--- src/rtl/cache_arbiter.sv ---
// rtl/cache_arbiter.sv - grants the single pmem port to the I-cache or D-cache, one transaction at a time.
// Build option: define ARB_ROUND_ROBIN_EN for round-robin tie breaking (default: D-cache always wins ties).
module cache_arbiter #(
  parameter int ADDR_WIDTH = 32,
  parameter int LINE_WIDTH = 256
) (
  input  logic                  clk,
  input  logic                  rst_n,
  input  logic                  icache_pmem_read,
  input  logic [ADDR_WIDTH-1:0] icache_pmem_address,
  output logic [LINE_WIDTH-1:0] icache_pmem_rdata,
  output logic                  icache_pmem_resp,
  input  logic                  dcache_pmem_read,
  input  logic                  dcache_pmem_write,
  input  logic [ADDR_WIDTH-1:0] dcache_pmem_address,
  input  logic [LINE_WIDTH-1:0] dcache_pmem_wdata,
  output logic [LINE_WIDTH-1:0] dcache_pmem_rdata,
  output logic                  dcache_pmem_resp,
  output logic                  pmem_read,
  output logic                  pmem_write,
  output logic [ADDR_WIDTH-1:0] pmem_address,
  output logic [LINE_WIDTH-1:0] pmem_wdata,
  input  logic [LINE_WIDTH-1:0] pmem_rdata,
  input  logic                  pmem_resp
);

  typedef enum logic [1:0] {
    IDLE    = 2'd0,
    SERVE_I = 2'd1,
    SERVE_D = 2'd2
  } state_t;

  state_t state, state_next;
  logic   i_req, d_req, grant_d;

  assign i_req = icache_pmem_read;
  assign d_req = dcache_pmem_read | dcache_pmem_write;

`ifdef ARB_ROUND_ROBIN_EN
  // last_grant: 0 = I-cache was granted last, 1 = D-cache
  logic last_grant;

  assign grant_d = d_req & (~i_req | ~last_grant);

  always_ff @(posedge clk) begin
    if (!rst_n) begin
      last_grant <= 1'b0;
    end else if (state == IDLE && (i_req || d_req)) begin
      last_grant <= grant_d;
    end
  end
`else
  assign grant_d = d_req;
`endif

  always_ff @(posedge clk) begin
    if (!rst_n) begin
      state <= IDLE;
    end else begin
      state <= state_next;
    end
  end

  always_comb begin
    state_next = state;
    case (state)
      IDLE: begin
        if (grant_d) begin
          state_next = SERVE_D;
        end else if (i_req) begin
          state_next = SERVE_I;
        end
      end
      SERVE_I, SERVE_D: begin
        if (pmem_resp) begin
          state_next = IDLE;
        end
      end
      default: state_next = IDLE;
    endcase
  end

  // Read data is shared; each cache qualifies it with its own resp.
  assign icache_pmem_rdata = pmem_rdata;
  assign dcache_pmem_rdata = pmem_rdata;

  always_comb begin
    pmem_read        = 1'b0;
    pmem_write       = 1'b0;
    pmem_address     = '0;
    pmem_wdata       = '0;
    icache_pmem_resp = 1'b0;
    dcache_pmem_resp = 1'b0;
    case (state)
      SERVE_I: begin
        pmem_read        = icache_pmem_read;
        pmem_address     = icache_pmem_address;
        icache_pmem_resp = pmem_resp;
      end
      SERVE_D: begin
        pmem_write       = dcache_pmem_write;
        pmem_read        = dcache_pmem_read & ~dcache_pmem_write;
        pmem_address     = dcache_pmem_address;
        pmem_wdata       = dcache_pmem_wdata;
        dcache_pmem_resp = pmem_resp;
      end
      default: ;
    endcase
  end

endmodule

--- config.mk ---
export PLATFORM = ihp-sg13g2
export DESIGN_NAME = cache_arbiter
export DESIGN_NICKNAME = d
export VERILOG_FILES = /design/src/rtl/cache_arbiter.sv
export SDC_FILE = /design/constraint.sdc
export NUM_CORES = 1
export LEC_CHECK = 0
export BUFFER_PORTS_ARGS = -buffer_cell sg13g2_buf_2
export CELL_PAD_IN_SITES_DETAIL_PLACEMENT = 1
export CELL_PAD_IN_SITES_GLOBAL_PLACEMENT = 2
export CORE_AREA = 35 35 436 439
export CTS_CLUSTER_DIAMETER = 30
export DETAILED_ROUTE_END_ITERATION = 8
export DIE_AREA = 0 0 471 474
export PLACE_DENSITY_LB_ADDON = 0.12
export SYNTH_ARGS = -nofsm -noshare
export SYNTH_HDL_FRONTEND = slang
export SYNTH_SLANG_ARGS = --single-unit
export TNS_END_PERCENT = 1
--- constraint.sdc ---
create_clock -name clk -period 1.25 [get_ports clk]
set_clock_uncertainty 0.05 [all_clocks]
set_input_delay 0.25 -clock clk [delete_from_list [all_inputs] [get_ports clk]]
set_output_delay 0.25 -clock clk [all_outputs]
set_load 0.005 [all_outputs]
==> impl_metrics.ini, run 1 <==
[run_status]
outcome = complete, but fails checks
violations = negative setup slack

[hold_path]
worstHoldStart = rst_n
min_to = state[0]$_SDFFE_PN0P_
hp-class = primary input to flop
hold_path_depth = 3

[grt]
grt_pass1_wl_um = 117700
grt_max_degree = 9
grt_use_total_pct = 5.633
grt_overflow = 0
first_global_vias = 6674
antenna_found_initial = 20

[sta]
maxSlewViolCount = 0
drv_fanout = 0
setup_viol = 208
timing.final.crit_share_pct = 108.8
tightest_slew_ns = 0.2382
hold_violations = 0
period_needed_ns = 1.360
worst_slack_ns = -0.1101
rsz0062_at_grt = true
slew_headroom_pct = 90.50
tns_ns = -7.719
fmax_ghz = 0.7353

[synthesis]
synth-seq-cells = 2
synth_area_leader_cell = buf_1
synth_area_mm2 = 0.007842
yosysWarnings = 1
synth_top_area_share_pct = 47.39
ys_seq_area_share_pct = 1.250
synth_area_per_cell_um2 = 8.821
syn_inst = 889
synth_area_leaders = buf_1 47%, and2_1 30%, buf_8 9.0%, a22oi_1 4.7%, buf_16 4.0%
synth_cell_types = 13

[detailed_routing]
vias = 5662
drt-metal2-wl_um = 42130
drc_errors = 0
dr_wl_metal4_um = 1784
wirelength_um = 102400
first_iter_violations = 166
firstDrtPassIters = 4
wire_per_inst_um = 98.33
highest_layer = Metal5
wl_metal3_um = 57690
ant_nets = 0
routed_via_density = 5.439

[finish]
max_flop_register = state
largest_register_ffs = 2
finalCoreUtilization_pct = 7.484
drive_gt1_share_pct = 71.51
synthToLayoutAreaGrowth_pct = 53.26
largestRegisters = state x2
fillerInstances = 12660
fin_nets = 1623

[clock_tree]
clkLatencyLatePin_ns = 0.12
cts_max_path_buffers = 2
htreeDepth = 1
cts_tree = built
cts-root-buf = buf_16
cts_made_buffers = 3
clkTransAtPathRegs_ns = 0.02
clock_sinks = 2

[job]
cap_violations = 0

[placement]
place_congestion = 0.6038
port_buffers = 617
detailedPlacementHpwl_um = 98720

[worst_setup_path]
ff2ff_path_depth = 3
reg2reg_to = state[1]$_SDFFE_PN0P_
cp-end-kind = output port
path_buf_inv = 7
reg2reg_slack_ns = 0.58
worst_path_max_delay_cell = dfrbpq_1
cp_max_fo = 8
cp.arrival_ns = 1.06
critical_path.top_delay_family = buffers and inverters
critical-path-max-stage-delay_ns = 0.17
cp.required_ns = 0.95
path_cells = nor2b_2, buf_8, buf_16, buf_16, buf_16, buf_16, a22oi_1, inv_1, buf_8
r2r-start = state[1]$_SDFFE_PN0P_
cp-start-kind = flop
crit_type = flop to output port
path_common_cell = buf_16

[die]
die_y_um = 474
die_w_um = 471
initial_core_util_pct = 4.883
n_tap_cell = 0
fp.coreArea_mm2 = 0.1606
placementRows = 106
die-area_mm2 = 0.2233
io_pins = 1386

[power_and_ir_drop]
power_density_mw_per_mm2 = 241.3
leakagePower_nw = 9320
ir_worst_vdd_mv = 4.477
[cell type report]
class,count,area [um2],share of cell area [%]
flip-flops and latches,2,99.79,0.8303
tie cells,2,14.52,0.1208
inverters,35,190.5,1.585
diodes,2,10.89,0.09058
multi-input cells,302,2896,24.09
clock buffers,3,136.1,1.132
repair buffers,695,8671,72.15
[cells in the mapped netlist]
cell / instances
buf_1: 512
and2_1: 260
inv_1: 35
a22oi_1: 34
buf_8: 30
buf_16: 7
nor2b_1: 3
dfrbpq_1: 2
nor3_1: 2
nor2_1: 1
nor2b_2: 1
nor4_1: 1
tiehi: 1
[per-stage QoR]
stage / power, mW / instances / area [um2] / worst slack (ns) / hold slack [ns]
2_1_floorplan: 1.154 / 890 / 7849 / 0.2800 / 0.2228
3_3_place_gp: 2.042 / 1028 / 9636 / -0.1237 / 0.3373
3_5_place_dp: 2.034 / 1031 / 9658 / -0.1735 / 0.3146
4_1_cts: 2.690 / 1040 / 10840 / -0.2200 / 0.2966
5_1_grt: 3.128 / 1040 / 12010 / -0.2055 / 0.3121
6_report: 2.900 / 1041 / 12020 / -0.1101 / 0.2936
[repair_timing]
item | in CTS | in global routing
endpoints found under the hold margin | 0 | 0
pin swaps | 37 | 49
endpoints found under the setup margin | 289 | 287
setup buffers | 6 | 1
hold buffers | 0 | 0
gates resized for setup | 144 | 130
[cells by family (layout without fill, tap and decap cells)]
logic type / after synthesis / in the layout / share of synthesized area (%)
buf+inv: 584 / 733 / 62.90
simple gates: 268 / 268 / 31.06
compound gates: 34 / 34 / 4.704
flops: 2 / 2 / 1.250
other cells: 1 / 4 / 0.09256
[power breakdown]
group / switching, mW / internal (mW) / total [mW]
Clock: 0.0560 / 0.347 / 0.412
Combinational: 1.01 / 1.39 / 2.40
Sequential: 0.000925 / 0.0915 / 0.0924
Total: 1.07 / 1.83 / 2.90
[worst register-to-register path, delay by kind of cell (launching register included)]
kind / cells / stage delay [ns]
and+or+nand+nor: 2 / 0.21
DFF: 1 / 0.16
buffers and inverters: 1 / 0.10
[cell usage in the layout (no fill, tap or decap)]
cell / instances
nor2_1: 1
nor4_1: 1
buf_8: 119
inv_1: 35
a22oi_1: 34
dfrbpq_2: 1
nor2b_1: 2
and2_2: 48
and2_1: 212
buf_2: 547
buf_1: 6
antennanp: 2
nor3_1: 2
tiehi: 2
buf_4: 6
nor2b_2: 2
dfrbpq_1: 1
buf_16: 20
[layer usage]
layer | vias up | global-route usage [%]
Metal5 | - | 0.09949
Metal4 | 48 | 0.4281
Metal3 | 192 | 11.75
Metal2 | 2956 | 10.03
Metal1 | 2466 | -
[how the worst max path moves through the flow]
stage                                     start                to  slack [ns]  cells after the start
after floorplan           state[1]$_SDFFE_PN0P_   pmem_address[0]        0.28                      6
after global placement    state[0]$_SDFFE_PN0P_  pmem_address[23]       -0.12                      6
after detailed placement  state[1]$_SDFFE_PN0P_  pmem_address[17]       -0.17                      8
after CTS                 state[1]$_SDFFE_PN0P_  pmem_address[23]       -0.22                      8
after global routing      state[1]$_SDFFE_PN0P_  pmem_address[23]       -0.21                      6
final                     state[1]$_SDFFE_PN0P_  pmem_address[17]       -0.11                      9
(Power assumes the default switching activity.)
==> inputs of run 2 (changes only) <==
--- a/config.mk
+++ b/config.mk
@@ -5,13 +5,14 @@
 export SDC_FILE = /design/constraint.sdc
 export NUM_CORES = 1
 export LEC_CHECK = 0
+export ABC_AREA = 1
 export BUFFER_PORTS_ARGS = -buffer_cell sg13g2_buf_2
 export CELL_PAD_IN_SITES_DETAIL_PLACEMENT = 1
 export CELL_PAD_IN_SITES_GLOBAL_PLACEMENT = 2
-export CORE_AREA = 35 35 436 439
+export CORE_AREA = 35 35 435 438
 export CTS_CLUSTER_DIAMETER = 30
 export DETAILED_ROUTE_END_ITERATION = 8
-export DIE_AREA = 0 0 471 474
+export DIE_AREA = 0 0 470 473
 export PLACE_DENSITY_LB_ADDON = 0.12
 export SYNTH_ARGS = -nofsm -noshare
 export SYNTH_HDL_FRONTEND = slang
==> impl_metrics.ini, run 2 <==
[run_status]
outcome = complete, but fails checks
violations = negative setup slack

[finish]
largest_register_ffs = 2
finalCoreUtilization_pct = 7.997
layoutNonFillerInstCount = 1103
largestRegisters = state x2
insertedDiodeCount = 0
fin_nets = 1687
layout_common_cells = 587 x buf_2, 207 x nor2b_2, 69 x buf_8, 49 x nor2b_1, 37 x inv_1
synthToLayoutAreaGrowth_pct = 53.30
max_flop_register = state
fillerInstances = 12500
drive_gt1_share_pct = 83.23
layout_commonest_cell = buf_2
seqCellArea_um2 = 101.6
multi_input_area_mm2 = 0.003779

[placement]
port_buffers = 617
dpl.cell_count = 1089
detailedPlacementHpwl_um = 106400
place_congestion = 0.5978

[clock_tree]
cts_tree = built
htreeDepth = 1
clock_sinks = 2
clkLatencyLatePin_ns = 0.12
postCtsHoldBufs = 0
clkTransAtPathRegs_ns = 0.02
cts_max_path_buffers = 2
cts-root-buf = buf_16
cts_made_buffers = 3

[worst_setup_path]
cp-start-kind = flop
reg2reg_slack_ns = 0.31
cp.arrival_ns = 1.04
cp_max_fo = 8
cp-end-kind = output port
crit_type = flop to output port
cp.required_ns = 0.95

[power_and_ir_drop]
ir_worst_vdd_mv = 4.293
leakagePower_nw = 9149
power_density_mw_per_mm2 = 301.7

[grt]
grt_overflow = 0
antenna_found_initial = 0
grt_use_total_pct = 6.105
grt_max_degree = 9
gr-usage-metal4_pct = 0.2506
first_global_vias = 7073
grt_pass1_wl_um = 125900
grt.busiest_layer = Metal3
use_metal2_pct = 10.19
grt_util_metal3_pct = 12.51

[hold_path]
hp-class = primary input to flop

[synthesis]
ys_seq_area_share_pct = 1.183
synth_area_leaders = buf_1 45%, nor2b_1 17%, nor2b_2 15%, buf_16 6.0%, o21ai_1 3.7%
yosysWarnings = 1
synth_top_area_share_pct = 44.88
synth-seq-cells = 2
synth_area_leader_cell = buf_1
synth.most_common_cell = buf_1
synth_cell_types = 18
syn_inst = 930
netlist_top_cells_count = 512 x buf_1, 158 x nor2b_1, 98 x nor2b_2
synth_area_per_cell_um2 = 8.902
synth_ff_type = dfrbpq_1
synth_area_mm2 = 0.008279

[sta]
period_needed_ns = 1.341
drv_fanout = 0
timing.final.crit_share_pct = 107.3
tightest_slew_ns = 0.2034
worst_slack_ns = -0.09095
fin_hold_ws_ns = 0.2441
hold_violations = 0
setup_viol = 152
tns_ns = -5.396
maxSlewViolCount = 0
slew_headroom_pct = 91.89
fmax_ghz = 0.7457
rsz0062_at_grt = true

[die]
die_w_um = 470
die_y_um = 473
n_tap_cell = 0
placementRows = 105
io_pins = 1386
die-area_mm2 = 0.2223
initial_core_util_pct = 5.217
fp.coreArea_mm2 = 0.1587

[detailed_routing]
drc_errors = 0
wire_per_inst_um = 100.2
ant_nets = 0
firstDrtPassIters = 4
routed_via_density = 5.354
wirelength_um = 110500
first_iter_violations = 266
vias = 5905

[job]
cap_violations = 0
run 2: cell type report:
| cell class | count | area share (%) |
|---|---|---|
| clock buffer | 3 | 1.072 |
| inverter | 40 | 1.787 |
| multi-input combinational | 340 | 29.78 |
| sequential | 2 | 0.8006 |
| tie | 2 | 0.1144 |
| timing repair buffer | 716 | 66.45 |
run 2: report_power, final:
group	total, mW	internal (mW)	switching, mW
Sequential	0.101	0.0982	0.00275
Combinational	3.32	1.86	1.46
Clock	0.412	0.347	0.0560
run 2: cells by family (layout without fill, tap and decap cells):
family	after synthesis	after routing	synth area share, %
xor+xnor	1	1	0.1753
simple gates	303	303	36.71
compound gates	36	36	3.945
buf+inv	587	759	57.90
other cells	1	2	0.08766
flops	2	2	1.183
run 2: repair_timing:
item,in CTS,in global routing
gates cloned,0,0
setup endpoints to repair,281,285
setup buffers,7,6
pin swaps,7,7
hold endpoints to repair,0,0
resized for setup,197,99
run 2: worst paths after layout:
path	start	to	cells past startpoint
setup / recovery	state[1]$_SDFFE_PN0P_	pmem_wdata[77]	10
hold / removal	rst_n	state[1]$_SDFFE_PN0P_	3
setup reg to reg	state[0]$_SDFFE_PN0P_	state[0]$_SDFFE_PN0P_	8
hold reg to reg	state[1]$_SDFFE_PN0P_	state[1]$_SDFFE_PN0P_	3
run 2: through the flow:
step                instance area, um2  power [mW]  worst slack [ns]
global route                     12690       4.147           -0.1837
finish                           12690       3.829          -0.09095
CTS                              11940       3.712           -0.1511
floorplan                         8286       1.482            0.2807
detailed placement               10380       2.765           -0.6571
global placement                 10350       2.772          -0.09924
run 2: critical path, stage by stage, from the launching register on:
cell	delay [ns]
dfrbpq_2	0.18
inv_2	0.03
nor2_2	0.08
inv_4	0.05
buf_16	0.08
buf_16	0.09
buf_8	0.08
buf_16	0.08
buf_16	0.08
nor2b_2	0.07
buf_8	0.09
run 2: per-layer routing:
| layer | routed length [um] | up-vias |
|---|---|---|
| Metal5 | 5178 | - |
| Metal4 | 1072 | 83 |
| Metal3 | 61600 | 158 |
| Metal2 | 42620 | 3060 |
| Metal1 | - | 2604 |
